### src/rtl/sc_game_pkg.sv
// Shared game definitions: FSM state encoding, phase codes for the select stage,
// and the Moore output decode used by the phase counter.
package sc_game_pkg;

  typedef enum logic [2:0] {
    ST_IDLE       = 3'd0,
    ST_COUNTDOWN  = 3'd1,
    ST_PLAY       = 3'd2,
    ST_CRASH_HOLD = 3'd3,
    ST_GAMEOVER   = 3'd4
  } game_state_e;

  localparam int          PHASE_W       = 2;
  localparam logic [1:0]  PHASE_BLANK   = 2'd1;
  localparam logic [1:0]  PHASE_TRAFFIC = 2'd2;

  typedef struct packed {
    logic [PHASE_W-1:0] phase;
    logic               playen;
    logic               gameover;
  } game_out_t;

  // Undefined encodings decode like IDLE so the outputs stay benign for the
  // single cycle before the FSM recovers.
  function automatic game_out_t decode_state(input game_state_e state);
    game_out_t out;
    out = '{phase: PHASE_BLANK, playen: 1'b0, gameover: 1'b0};
    case (state)
      ST_PLAY:       begin out.phase = PHASE_TRAFFIC; out.playen = 1'b1; end
      ST_CRASH_HOLD: out.phase = PHASE_TRAFFIC;
      ST_GAMEOVER:   out.gameover = 1'b1;
      default:       out.phase = PHASE_BLANK;
    endcase
    return out;
  endfunction

endpackage

### src/rtl/sc_startsync.sv
// Start button conditioning: two-flop synchroniser for the asynchronous active-low
// pin followed by a falling-edge detector giving a one-cycle start pulse.
module sc_startsync (
  input  logic clk_i,
  input  logic rst_i,
  input  logic start_n_i,
  output logic start_pulse_o
);

  logic sync1_q;
  logic sync2_q;
  logic prev_q;

  // All three flops reset to 1 (button released) so reset never fakes a press.
  always_ff @(posedge clk_i) begin
    if (rst_i) begin
      sync1_q <= 1'b1;
      sync2_q <= 1'b1;
      prev_q  <= 1'b1;
    end else begin
      // NOTE: non-blocking assignments make each flop take the previous stage's
      // old value, so this is a real shift chain rather than one collapsed flop.
      sync1_q <= start_n_i;
      sync2_q <= sync1_q;
      prev_q  <= sync2_q;
    end
  end

  // High for exactly one cycle after the synchronised level goes 1 -> 0; a held
  // button keeps both flops at 0 and cannot pulse again.
  assign start_pulse_o = prev_q & ~sync2_q;

endmodule

### src/rtl/sc_phasecounter.sv
// Game-phase sequencer: IDLE -> countdown -> play -> crash hold -> game over,
// producing the phase code for the row-select stage plus display status.
module sc_phasecounter
  import sc_game_pkg::*;
#(
  parameter int PHASE_WIDTH = 2,
  parameter int COUNT_WIDTH = 2,
  parameter int COUNT_TICKS = 3,
  parameter int HOLD_TICKS  = 2,
  parameter int LIVES_WIDTH = 2,
  parameter int LIVES_INIT  = 3
) (
  input  logic                   SC_PHASECOUNTER_CLOCK_50,
  input  logic                   SC_PHASECOUNTER_RESET_InHigh,
  input  logic                   SC_PHASECOUNTER_START_InLow,
  input  logic                   SC_PHASECOUNTER_TICK_InHigh,
  input  logic                   SC_PHASECOUNTER_CRASH_InHigh,
  output logic [PHASE_WIDTH-1:0] SC_PHASECOUNTER_PHASE_Out,
  output logic [COUNT_WIDTH-1:0] SC_PHASECOUNTER_COUNT_Out,
  output logic [LIVES_WIDTH-1:0] SC_PHASECOUNTER_LIVES_Out,
  output logic                   SC_PHASECOUNTER_PLAYEN_OutHigh,
  output logic                   SC_PHASECOUNTER_GAMEOVER_OutHigh
);

  localparam int HOLD_WIDTH = $clog2(HOLD_TICKS + 1);

  localparam logic [COUNT_WIDTH-1:0] COUNT_LOAD = COUNT_WIDTH'(COUNT_TICKS);
  localparam logic [COUNT_WIDTH-1:0] COUNT_ONE  = COUNT_WIDTH'(1);
  localparam logic [HOLD_WIDTH-1:0]  HOLD_LOAD  = HOLD_WIDTH'(HOLD_TICKS);
  localparam logic [HOLD_WIDTH-1:0]  HOLD_ONE   = HOLD_WIDTH'(1);
  localparam logic [LIVES_WIDTH-1:0] LIVES_LOAD = LIVES_WIDTH'(LIVES_INIT);
  localparam logic [LIVES_WIDTH-1:0] LIVES_ONE  = LIVES_WIDTH'(1);

  logic clk;
  logic rst;
  logic tick;
  logic crash;
  logic start_pulse;

  assign clk   = SC_PHASECOUNTER_CLOCK_50;
  assign rst   = SC_PHASECOUNTER_RESET_InHigh;
  assign tick  = SC_PHASECOUNTER_TICK_InHigh;
  assign crash = SC_PHASECOUNTER_CRASH_InHigh;

  sc_startsync u_startsync (
    .clk_i         (clk),
    .rst_i         (rst),
    .start_n_i     (SC_PHASECOUNTER_START_InLow),
    .start_pulse_o (start_pulse)
  );

  game_state_e            state_q, state_d;
  logic [COUNT_WIDTH-1:0] count_q, count_d;
  logic [HOLD_WIDTH-1:0]  hold_q,  hold_d;
  logic [LIVES_WIDTH-1:0] lives_q, lives_d;
  game_out_t              out_q;

  always_comb begin
    // NOTE: every next-state signal gets its hold value first, so branches that
    // leave one unassigned cannot infer a latch.
    state_d = state_q;
    count_d = count_q;
    hold_d  = hold_q;
    lives_d = lives_q;

    case (state_q)
      ST_IDLE: begin
        if (start_pulse) begin
          state_d = ST_COUNTDOWN;
          count_d = COUNT_LOAD;
        end
      end

      ST_COUNTDOWN: begin
        if (tick) begin
          if (count_q == COUNT_ONE) begin
            state_d = ST_PLAY;
            count_d = '0;
          end else begin
            count_d = count_q - COUNT_ONE;
          end
        end
      end

      // Only a crash matters here; a same-cycle tick is simply not looked at.
      ST_PLAY: begin
        if (crash) begin
          state_d = ST_CRASH_HOLD;
          hold_d  = HOLD_LOAD;
          if (lives_q != '0) lives_d = lives_q - LIVES_ONE;
        end
      end

      ST_CRASH_HOLD: begin
        if (tick) begin
          hold_d = hold_q - HOLD_ONE;
          if (hold_q == HOLD_ONE) state_d = (lives_q != '0) ? ST_PLAY : ST_GAMEOVER;
        end
      end

      ST_GAMEOVER: begin
        if (start_pulse) begin
          state_d = ST_COUNTDOWN;
          count_d = COUNT_LOAD;
          lives_d = LIVES_LOAD;
        end
      end

      default: state_d = ST_IDLE;
    endcase
  end

  // Outputs are registered from the decoded next state, so they line up with
  // state_q exactly and carry no combinational path to the select stage.
  always_ff @(posedge clk) begin
    if (rst) begin
      state_q <= ST_IDLE;
      count_q <= '0;
      hold_q  <= '0;
      lives_q <= LIVES_LOAD;
      out_q   <= decode_state(ST_IDLE);
    end else begin
      state_q <= state_d;
      count_q <= count_d;
      hold_q  <= hold_d;
      lives_q <= lives_d;
      out_q   <= decode_state(state_d);
    end
  end

  assign SC_PHASECOUNTER_PHASE_Out        = PHASE_WIDTH'(out_q.phase);
  assign SC_PHASECOUNTER_COUNT_Out        = count_q;
  assign SC_PHASECOUNTER_LIVES_Out        = lives_q;
  assign SC_PHASECOUNTER_PLAYEN_OutHigh   = out_q.playen;
  assign SC_PHASECOUNTER_GAMEOVER_OutHigh = out_q.gameover;

endmodule
### config.mk
export PLATFORM = asap7
export DESIGN_NAME = sc_phasecounter
export DESIGN_NICKNAME = d
export VERILOG_FILES = /design/src/rtl/sc_game_pkg.sv /design/src/rtl/sc_startsync.sv /design/src/rtl/sc_phasecounter.sv
export SDC_FILE = /design/constraint.sdc
export NUM_CORES = 1
export LEC_CHECK = 0
export BUFFER_PORTS_ARGS = -buffer_cell BUFx4_ASAP7_75t_R
export CORE_MARGIN = 1.5
export CORE_UTILIZATION = 49
export CORNER = WC
export DETAILED_ROUTE_END_ITERATION = 6
export PLACE_DENSITY_LB_ADDON = 0.2
export SKIP_CTS_REPAIR_TIMING = 1
export SYNTH_ARGS = -nofsm -noshare
export SYNTH_HDL_FRONTEND = slang
export SYNTH_HIERARCHICAL = 1
export SYNTH_MINIMUM_KEEP_SIZE = 0
export SYNTH_SLANG_ARGS = --single-unit
### constraint.sdc
# times in ps, capacitances in fF
create_clock -name SC_PHASECOUNTER_CLOCK_50 -period 286 [get_ports SC_PHASECOUNTER_CLOCK_50]
set_input_delay 57.2 -clock SC_PHASECOUNTER_CLOCK_50 [delete_from_list [all_inputs] [get_ports SC_PHASECOUNTER_CLOCK_50]]
set_output_delay 57.2 -clock SC_PHASECOUNTER_CLOCK_50 [all_outputs]
set_load 0.5 [all_outputs]
# Yosys cells after proc, flatten, opt, wreduce, memory -nomap -nowiden
# Cells that the tools add are included.
# W data, S select, Z words.
# word_totals
reg_bits,16
latchBits,0
ramBits,0
mem_bits_ro,0
output_inout_bits,8
memories,0
# op_classes
addsub,3
n_mul,0
div_mod_pow,0
n_lt_le_gt_ge,0
n_eq_ne,15
shift,0
muxes,21
bitwise_logic,2
reduce_logical,10
# ops
operator,count
$mux W3,7
$mux W2,8
$eq A3 B2 Y1 const B,4
$pmux W2 S2,3
$pmux W3 S4,1
$ne A2 B2 Y1 const B,5
$reduce_bool A2 Y1,4
$eq A3 B3 Y1 const B,2
$reduce_and A3 Y1,2
$sub A2 B1 Y2 const B,3
$eq A2 B1 Y1 const B,2
$reduce_and A4 Y1,1
$reduce_or A2 Y1,2
$eq A3 B1 Y1 const B,1
$logic_not A3 Y1,1
$mux W1,2
$ne A2 B1 Y1 const B,1
$and A1 B1 Y1,1
$not A1 Y1,1

# Depth between registers and ports, before layout
# Gate-level depths: netlist (run 1).
# depth
word_depth,8
ltp_mapped,6
depth_no_buf,6

# By module
# The synthesis (run 1) kept the hierarchy.
# by_module_without_submodules
module,n_inst,cells_per_inst,area_per_inst_um2,seq_area_each_um2
sc_phasecounter,1,76,9.375,3.208
sc_startsync,1,9,1.443,0.875

# Worst setup path after synthesis (run 1)
# Ideal clock, no wire load.
# synth_timing
kind,flip-flop to flip-flop
start,register hold_q[1]
end,register state_q[2]
arrival_ps,275.9
t_required_ps,256.0
setup_slack_ps,-19.9
stages_incl_launch_ff,5
period_less_slack_ps,305.9
path_cell_list,DFFHQNx1 > INVx1 > OR5x1 > OR4x2 > AOI21x1
# synth_between
elab_chain_cells,4
# synth_lines
element,line_no,rtl
start: declaration,sc_phasecounter.sv:54,"logic [HOLD_WIDTH-1:0] hold_q, hold_d;"
start signal: assignment,sc_phasecounter.sv:125,hold_q <= hold_d;
$eq A2 B1 Y1,sc_phasecounter.sv:97,if (hold_q == HOLD_ONE) state_d = (lives_q != '0) ? ST_PLAY : ST_GAMEOVER;
$mux W3,sc_phasecounter.sv:97,
$mux W3,sc_phasecounter.sv:95,if (tick) begin
$pmux W3 S4,sc_phasecounter.sv:66,case (state_q)
end signal: assignment,sc_phasecounter.sv:123,state_q <= state_d;
end: declaration,sc_phasecounter.sv:52,"game_state_e state_q, state_d;"
# Every way passes these cells.
# A chain may end at the register's enable or synchronous reset.

# Worst setup path in the final report (run 1)
# layout_timing
start,register state_q[1]
end,register lives_q[0] (netlist: SC_PHASECOUNTER_LIVES_Out[0])
# layout_between
elab_chain_cells,3
word_cells_on_any_way,8
classes_between,eq/ne: 5; mux: 1; reduce/logical: 2
# layout_lines
element,line_no,rtl
$eq A3 B2 Y1 or $eq A3 B3 Y1 (tied branches),sc_phasecounter.sv:66,
$ne A2 B2 Y1 (no line) or $reduce_bool A2 Y1 (tied branches),-,
$reduce_and A4 Y1 (no line),-,
end signal: assignment,sc_phasecounter.sv:126,lives_q <= lives_d;
end: declaration,sc_phasecounter.sv:55,"logic [LIVES_WIDTH-1:0] lives_q, lives_d;"
# Parallel ways exist; a longest one is shown, timed or not.

==> results of run 1 <==
==> placed cells by master (no fill, tap or decap), drive strengths merged, types with 2 or more instances in the layout <==
master	Yosys	routed
OR3	5	5
OR4	2	2
AND2	4	4
BUF	4	50
INV	18	18
AOI21	5	5
NOR2	3	3
NAND2	5	5
AND3	6	6
AO21	2	2
AND5	3	3
OR5	2	2
AND4	4	4
DFFHQN	14	14
==> power by group <==
group          total, mW  switching, mW  internal, mW
combinational     0.0453         0.0203        0.0248
sequential        0.0555        0.00304        0.0524
clock             0.0282         0.0149        0.0133
total              0.129         0.0382        0.0905
==> cell type report <==
| cell class | instances | share of cell area |
|---|---|---|
| clock buffers | 4 | 0.0208 |
| repair buffers | 46 | 0.259 |
| flip-flops and latches | 14 | 0.253 |
| inverters | 18 | 0.0615 |
| well taps | 32 | 0.0579 |
| multi-input cells | 49 | 0.348 |
==> synth_stat cells <==
library cell	number	area, um2
NAND2x2	2	0.292
AND3x1	6	0.525
INVx3	1	0.0729
AO31x2	1	0.233
BUFx2	1	0.0729
AND4x1	3	0.306
OA31x2	1	0.219
OAI21x1	1	0.117
AO221x1	1	0.146
NAND2x1	3	0.262
OA211x2	1	0.117
BUFx6f	1	0.146
OR5x1	2	0.233
AND2x2	4	0.350
OR2x2	1	0.0875
BUFx3	1	0.0875
NOR2x2	1	0.146
AND4x2	1	0.117
OR3x1	5	0.437
OR4x2	2	0.233
OA21x2	1	0.102
AOI21x1	5	0.583
BUFx4f	1	0.117
NOR2x1	2	0.175
INVx1	11	0.481
INVx2	6	0.350
AO21x1	2	0.175
DFFHQNx1	14	4.08
AOI221x1	1	0.204
AND5x1	3	0.350
==> flip-flops by register name, indices dropped and copies added, names as in the netlist <==
register / flops
SC_PHASECOUNTER_COUNT_Out: 2
SC_PHASECOUNTER_LIVES_Out: 2
SC_PHASECOUNTER_PHASE_Out: 1
SC_PHASECOUNTER_PLAYEN_OutHigh: 1
hold_q: 2
state_q: 3
u_startsync/prev_q: 1
u_startsync/sync1_q: 1
u_startsync/sync2_q: 1
==> cell families after synthesis <==
family,synth area share
buffers and inverters,0.123
DFF,0.377
and+or+nand+nor,0.325
AOI/OAI and AO/OA,0.175
==> worst paths after layout <==
check,start,endpoint,slack (ps),depth (start not counted)
max,state_q[1]$_SDFF_PP0_,SC_PHASECOUNTER_LIVES_Out[0]$_SDFFE_PP1P_,-39,6
min,SC_PHASECOUNTER_START_InLow,u_startsync/sync1_q$_SDFF_PP1_,37,2
max reg2reg,state_q[1]$_SDFF_PP0_,SC_PHASECOUNTER_LIVES_Out[0]$_SDFFE_PP1P_,-39,6
min reg2reg,u_startsync/sync1_q$_SDFF_PP1_,u_startsync/sync2_q$_SDFF_PP1_,74,1
==> metal layers <==
metal  vias to the layer above  part of all wire
M1                         383                 -
M6                           0                 0
M5                           0             0.024
M7                           -                 0
M2                         491              0.36
M4                          11              0.11
M3                          58              0.49
==> results by group, run 1 <==
Cells and area
  • Fin cells: 163
  • Layout cell share with drive strength beyond 1: 0.595
  • Layout Nets: 137
  • Final instance area: 16.1 um2
  • Final core occ: 0.803
  • Multi-input logic area: 5.60 um2
  • Sequential Area: 4.08 um2
  • Fillers: 99
  • # diodes: 0
  • Area Overhead vs Synth: 48.9%

STA
  • Clock Skew: 4.80 ps
  • FMAX: 3.08 GHz
  • Slew headroom: 0.703
  • Unrepaired setup endpoints after global routing: true
  • Hold_ws: 37.0 ps
  • Max-slew violations: 0
  • Worst-Margin Slew: 95.0 ps
  • Setup total negative slack: -284 ps
  • Final Hold Fails: 0
  • Final Worst Setup Slack: -38.5 ps
  • Final cycle utilization of the critical path: 1.13
  • Finish-stage setup viols: 14
  • Tmin final: 325 ps

Placed design
  • GPL Wtd Cong: 0.504
  • PortBufs: 12
  • Inst Count DP: 152
  • Dpl cell area: 14.8 um2
  • Estimated wirelength of the detail-placed design: 177 um
  • Setup WS pre-CTS: -22.4 ps

Global route
  • First-pass GRT wire length: 378 um
  • Total track usage: 0.0504
  • Global-route M2 utilization: 0.102
  • Vias in the first global route: 869
  • Grt M4 use: 0.0226
  • Largest net degree at the start of global routing: 13
  • Gr busiest metal: M2
  • Global route total overflow: 0
  • GR Util M3: 0.102

Clock tree
  • Clock latency on the worst-skew pair: 63 ps
  • Reg clk slew, reported paths: 40 ps
  • H-tree Lvls: 1
  • CTS Root Cell: BUFx2
  • CTS tree: built
  • Cts bufs inserted: 3
  • CTS sink count: 14
  • CTS Buffer Depth: 2

Critical path
  • CP Cell Sequence: BUFx6f, BUFx3, BUFx2, OR5x1, OA211x2, INVx2
  • Crit-path max FO: 4
  • Buf/Inv on CP: 4
  • Critical Path Max Stage Delay: 87 ps
  • Worst Path Class, Setup: reg -> reg
  • Worst setup SP type: register
  • Critical Path RT: 331 ps
  • CP top delay family: buffers and inverters
  • CP Capture Type: register
  • CP arrival: 370 ps
  • Crit-path slowest cell: DFFHQNx1

Logic synthesis
  • Register area share after synthesis: 0.377
  • Avg Cell Area, Syn: 0.127 um2
  • Post-Syn Nets: 90
  • #FFs+latches synth: 14
  • Post-Syn Area: 10.8 um2
  • Post-synth cell types: 30
  • Cells after synthesis: 85
  • YS warnings: 33

Power
  • Power, Total: 0.129 mW
  • Worst VDD drop: 3.93 mV
  • PwrDens: 8010 nW/um2
  • Leak pwr: 242 nW

Floorplan
  • Initial Util: 0.539
  • I/O Pins: 13
  • Core area: 20.1 um2
  • Die Y-Extent: 7.70 um
  • DIE AREA: 59.3 um2
  • Row count: 16
  • Die X-Extent: 7.70 um

Detailed routing
  • Total Wirelength: 245 um
  • M3 Routed Length: 121 um
  • ANT nets after route: 0
  • Total number of vias: 943
  • DR iter-0 viols: 8
  • Wl on M2: 89 um
  • DR vias/cell: 5.79
  • Pre-Repair DR Iteration Count: 2
  • M4 Routed Length: 28 um
  • Residual DRC: 0
  • DR WL/cell: 1.50 um

Min path
  • Hold WC Path Type: in -> reg

Status
  • Violated checks: negative setup slack
  • Run status: finished, violations left

Flow run
  • Max-cap check violation count: 0
Note: power is estimated with default switching activity, not from simulation.
==> run 2, diff against run 1 <==
- BUFFER_PORTS_ARGS: -buffer_cell BUFx4_ASAP7_75t_R -> default
- CORE_UTILIZATION: 49 -> 54
- DONT_BUFFER_PORTS: default -> 1
==> results by group, run 2 (synthesized netlist as in run 1, its figures left out) <==
Global route
  • Global route total overflow: 0
  • Total track usage: 0.0468
  • Vias in the first global route: 836
  • First-pass GRT wire length: 346 um
  • Largest net degree at the start of global routing: 9

Min path
  • Hold path depth: 2
  • Hold WC Path Type: in -> reg
  • Worst hold endpoint: hold_q[0]$_SDFFE_PP0P_
  • Hold_sp: SC_PHASECOUNTER_RESET_InHigh

Status
  • Run status: finished, violations left
  • Violated checks: negative setup slack

Cells and area
  • Layout Nets: 127
  • Fillers: 102
  • Layout cell share with drive strength beyond 1: 0.545
  • Final instance area: 14.6 um2
  • Top reg by flops: state_q
  • Fin cells: 153
  • Most frequent cells in the layout: BUFx2, DFFHQNx1, BUFx3, INVx1, INVx2
  • # diodes: 0
  • Commonest non-fill, non-tap cell in the layout: BUFx2
  • Max reg flops: 3
  • Area Overhead vs Synth: 35.3%

Floorplan
  • I/O Pins: 13
  • Die X-Extent: 7.48 um
  • Core area: 19.1 um2
  • Die Y-Extent: 7.48 um
  • Row count: 16
  • Initial Util: 0.566
  • DIE AREA: 55.9 um2

Placed design
  • PortBufs: 0
  • Inst Count DP: 139
  • GPL Wtd Cong: 0.539
  • Estimated wirelength of the detail-placed design: 173 um
  • Dpl cell area: 13.3 um2

Clock tree
  • Reg clk slew, reported paths: 45 ps
  • H-tree Lvls: 1
  • Cts bufs inserted: 3
  • CTS Buffer Depth: 2
  • CTS Root Cell: BUFx2
  • CTS tree: built
  • Clock latency on the worst-skew pair: 64 ps
  • CTS sink count: 14

Detailed routing
  • DR vias/cell: 5.95
  • Total number of vias: 911
  • Total Wirelength: 222 um
  • DR iter-0 viols: 38
  • DR WL/cell: 1.45 um
  • Pre-Repair DR Iteration Count: 2
  • ANT nets after route: 0
  • Residual DRC: 0

Power
  • Leak pwr: 199 nW
  • Worst VDD drop: 4.11 mV
  • PwrDens: 8160 nW/um2

Critical path
  • CP arrival: 349 ps
  • CP Cell Sequence: BUFx3, OR4x2, OA21x2, AOI21x1
  • Critical Path Max Stage Delay: 109 ps
  • Crit-path slowest cell: DFFHQNx1
  • Crit-path max FO: 6
  • Flop2flop setup slack: -22 ps
  • Reg2reg start: state_q[0]$_SDFF_PP0_
  • Worst setup SP type: register
  • R2R cell count: 4
  • CP Capture Type: register
  • Buf/Inv on CP: 1
  • Worst Path Class, Setup: reg -> reg
  • CP top delay family: flip-flops
  • Critical Path RT: 326 ps
  • RR Endpoint: SC_PHASECOUNTER_COUNT_Out[0]$_SDFFE_PP0P_

STA
  • Tmin final: 308 ps
  • Unrepaired setup endpoints after global routing: true
  • Final Worst Setup Slack: -22.4 ps
  • Clock Skew: 7.61 ps
  • Final cycle utilization of the critical path: 1.08
  • Final Hold Fails: 0
  • FMAX: 3.24 GHz
  • Slew headroom: 0.702
  • Worst-Margin Slew: 95.3 ps
  • Setup total negative slack: -150 ps
  • Max-slew violations: 0
  • Finish-stage setup viols: 12

Flow run
  • Max-cap check violation count: 0
## run 2: cell count changes in the layout (fill, tap and decap cells not counted), sizes merged
cell | before | now
BUF | 50 | 40
## run 2: routing by layer
metal,up-vias,track usage,routed length (um)
M7,-,0,0
M6,0,0,0
M5,0,0.0162,5
M4,7,0.0232,25
M3,60,0.0969,108
M2,481,0.0909,82
M1,363,-,-
## run 2: worst max-delay path by stage
| stage | from | end | slack (ps) | depth (start not counted) |
|---|---|---|---|---|
| 3_3_place_gp | state_q[1]$_SDFF_PP0_ | SC_PHASECOUNTER_LIVES_Out[0]$_SDFFE_PP1P_ | -20 | 5 |
| 6_report | state_q[0]$_SDFF_PP0_ | SC_PHASECOUNTER_COUNT_Out[0]$_SDFFE_PP0P_ | -22 | 4 |
| 2_1_floorplan | u_startsync/sync2_q$_SDFF_PP1_ | state_q[0]$_SDFF_PP0_ | -13 | 5 |
| 3_5_place_dp | state_q[1]$_SDFF_PP0_ | SC_PHASECOUNTER_LIVES_Out[0]$_SDFFE_PP1P_ | -25 | 5 |
| 5_1_grt | state_q[1]$_SDFF_PP0_ | state_q[0]$_SDFF_PP0_ | -27 | 4 |
| 4_1_cts | state_q[1]$_SDFF_PP0_ | SC_PHASECOUNTER_LIVES_Out[0]$_SDFFE_PP1P_ | -26 | 5 |
## run 2: power by group
group	internal (mW)	leakage (nW)	switching (mW)	total [mW]
Clock	0.0133	4.71	0.0152	0.0286
Combinational	0.0176	154	0.0174	0.0352
Sequential	0.0524	40.8	0.00315	0.0556
Total	0.0834	199	0.0358	0.119
## run 2: cell type report
| class | instances | area (um2) | area share |
|---|---|---|---|
| multi-input cells | 49 | 5.54 | 0.378 |
| flip-flops and latches | 14 | 4.08 | 0.279 |
| repair buffers | 36 | 2.80 | 0.191 |
| inverters | 18 | 0.948 | 0.0647 |
| well taps | 32 | 0.933 | 0.0637 |
| clock buffers | 4 | 0.335 | 0.0229 |
## run 2: through the flow
stage / total power, mW / util / hold slack [ps] / setup WS, ps
floorplan: 0.0806 / - / 48.5 / -13.2
global placement: 0.0874 / 0.697 / 51.2 / -19.6
detailed placement: 0.0879 / 0.697 / 51.4 / -24.7
CTS: 0.115 / 0.714 / -25.5 / -25.7
global route: 0.122 / 0.765 / 2.17 / -26.9
finish: 0.119 / 0.765 / 1.53 / -22.4
==> run 3, diff against run 2 <==
- CELL_PAD_IN_SITES_DETAIL_PLACEMENT: default -> 1
- CELL_PAD_IN_SITES_GLOBAL_PLACEMENT: default -> 1
- CORE_UTILIZATION: 54 -> 42
==> results by group, run 3 (synthesized netlist as in run 1, its figures left out) <==
STA
  • Finish-stage setup viols: 14
  • Unrepaired setup endpoints after global routing: true
  • Slew headroom: 0.671
  • Final Worst Setup Slack: -44.7 ps
  • Hold_ws: -0.695 ps
  • Clock Skew: 5.42 ps
  • Max-slew violations: 0
  • Worst-Margin Slew: 105 ps
  • Final Hold Fails: 1
  • Setup total negative slack: -350 ps
  • FMAX: 3.02 GHz
  • Tmin final: 331 ps
  • Final cycle utilization of the critical path: 1.16

Power
  • Switching share of total power: 0.312
  • Leak pwr: 217 nW
  • Share of power burned in combinational logic: 0.323
  • Worst VDD drop: 3.76 mV
  • P_int: 0.0869 mW
  • Clock group share of total power: 0.234
  • PwrDens: 8330 nW/um2
  • Flop pwr share: 0.442
  • Psw: 0.0394 mW

Global route
  • Vias in the first global route: 850
  • Global route total overflow: 0
  • First-pass GRT wire length: 396 um
  • Largest net degree at the start of global routing: 13
  • Total track usage: 0.0483

Clock tree
  • Clock latency on the worst-skew pair: 66 ps
  • H-tree Lvls: 1
  • CTS tree: built
  • CTS Root Cell: BUFx2
  • CTS sink count: 14
  • Cts bufs inserted: 3
  • Reg clk slew, reported paths: 45 ps
  • CTS Buffer Depth: 2

Detailed routing
  • Highest Signal Layer: M5
  • Total Wirelength: 302 um
  • Total number of vias: 966
  • ANT nets after route: 0
  • M3 Routed Length: 158 um
  • M4 Routed Length: 27 um
  • Wl on M2: 108 um
  • Residual DRC: 0
  • DR vias/cell: 6.08
  • DR WL/cell: 1.90 um
  • Pre-Repair DR Iteration Count: 4
  • DR iter-0 viols: 34

Cells and area
  • # diodes: 0
  • Fin cells: 159
  • Commonest non-fill, non-tap cell in the layout: BUFx2
  • Area Overhead vs Synth: 40.4%
  • Max reg flops: 3
  • Layout cell share with drive strength beyond 1: 0.561
  • Top reg by flops: state_q
  • Most frequent cells in the layout: BUFx2, DFFHQNx1, BUFx3, INVx1, INVx2
  • Multi-input logic area: 5.58 um2
  • Fillers: 193
  • Layout Nets: 129
  • Final instance area: 15.2 um2
  • Sequential Area: 4.08 um2

Critical path
  • Worst setup SP type: register
  • Crit-path max FO: 4
  • CP arrival: 377 ps
  • Critical Path RT: 332 ps
  • CP Capture Type: register
  • Worst Path Class, Setup: reg -> reg

Floorplan
  • I/O Pins: 13
  • Row count: 18
  • Die Y-Extent: 8.08 um
  • Core area: 24.4 um2
  • Initial Util: 0.443
  • DIE AREA: 65.2 um2
  • Die X-Extent: 8.08 um

Placed design
  • Setup WS pre-CTS: -31.7 ps
  • GPL Wtd Cong: 0.516
  • Estimated wirelength of the detail-placed design: 194 um
  • Inst Count DP: 144
  • PortBufs: 0
  • Dpl cell area: 13.6 um2

Status
  • Run status: finished, violations left
  • Violated checks: negative hold slack, negative setup slack

Flow run
  • Max-cap check violation count: 0

Min path
  • Hold WC Path Type: in -> reg
==> run 3: changes by cell type in the layout (fill, tap and decap cells not counted), sizes merged <==
cell / delta
BUF: +2
==> run 3: layout make-up <==
class | count | share of cell area
sequential | 14 | 0.269
tap | 36 | 0.0691
clock buffer | 4 | 0.0221
timing repair buffer | 38 | 0.208
multi-input combinational | 49 | 0.368
inverter | 18 | 0.0643
==> run 3: metal layers <==
metal  global-route usage  up-vias
M5                 0.0183        0
M7                      0        -
M2                 0.0939      536
M3                 0.0994       51
M4                 0.0236       12
M6                      0        0
M1                      -      367
==> run 3: path summary, 6_finish.rpt <==
kind	from	to	slack, ps	depth (start not counted)
setup / recovery	state_q[1]$_SDFF_PP0_	state_q[0]$_SDFF_PP0_	-45	5
hold / removal	SC_PHASECOUNTER_TICK_InHigh	hold_q[1]$_SDFFE_PP0P_	-0.7	2
setup reg to reg	state_q[1]$_SDFF_PP0_	state_q[0]$_SDFF_PP0_	-45	5
hold reg to reg	u_startsync/sync1_q$_SDFF_PP1_	u_startsync/sync2_q$_SDFF_PP1_	81	1
==> run 3: power by group through the flow <==
| stage | logic [mW] | clock network (mW) | registers (mW) |
|---|---|---|---|
| 3_5_place_dp | 0.0304 | 0 | 0.0582 |
| 3_3_place_gp | 0.0300 | 0 | 0.0581 |
| 6_report | 0.0409 | 0.0296 | 0.0560 |
| 4_1_cts | 0.0305 | 0.0287 | 0.0563 |
| 2_1_floorplan | 0.0236 | 0 | 0.0570 |
| 5_1_grt | 0.0426 | 0.0307 | 0.0563 |
==> run 3: critical path, stage by stage, from the launching register on <==
cell	delay, ps
DFFHQNx1	110
BUFx6f	41
BUFx3	28
AND3x1	34
AO221x1	58
AND2x2	39
==> run 3: through the flow <==
stage	util	power, mW
floorplan	-	0.0806
global placement	0.556	0.0881
detailed placement	0.556	0.0886
CTS	0.570	0.116
global route	0.622	0.130
finish	0.622	0.127
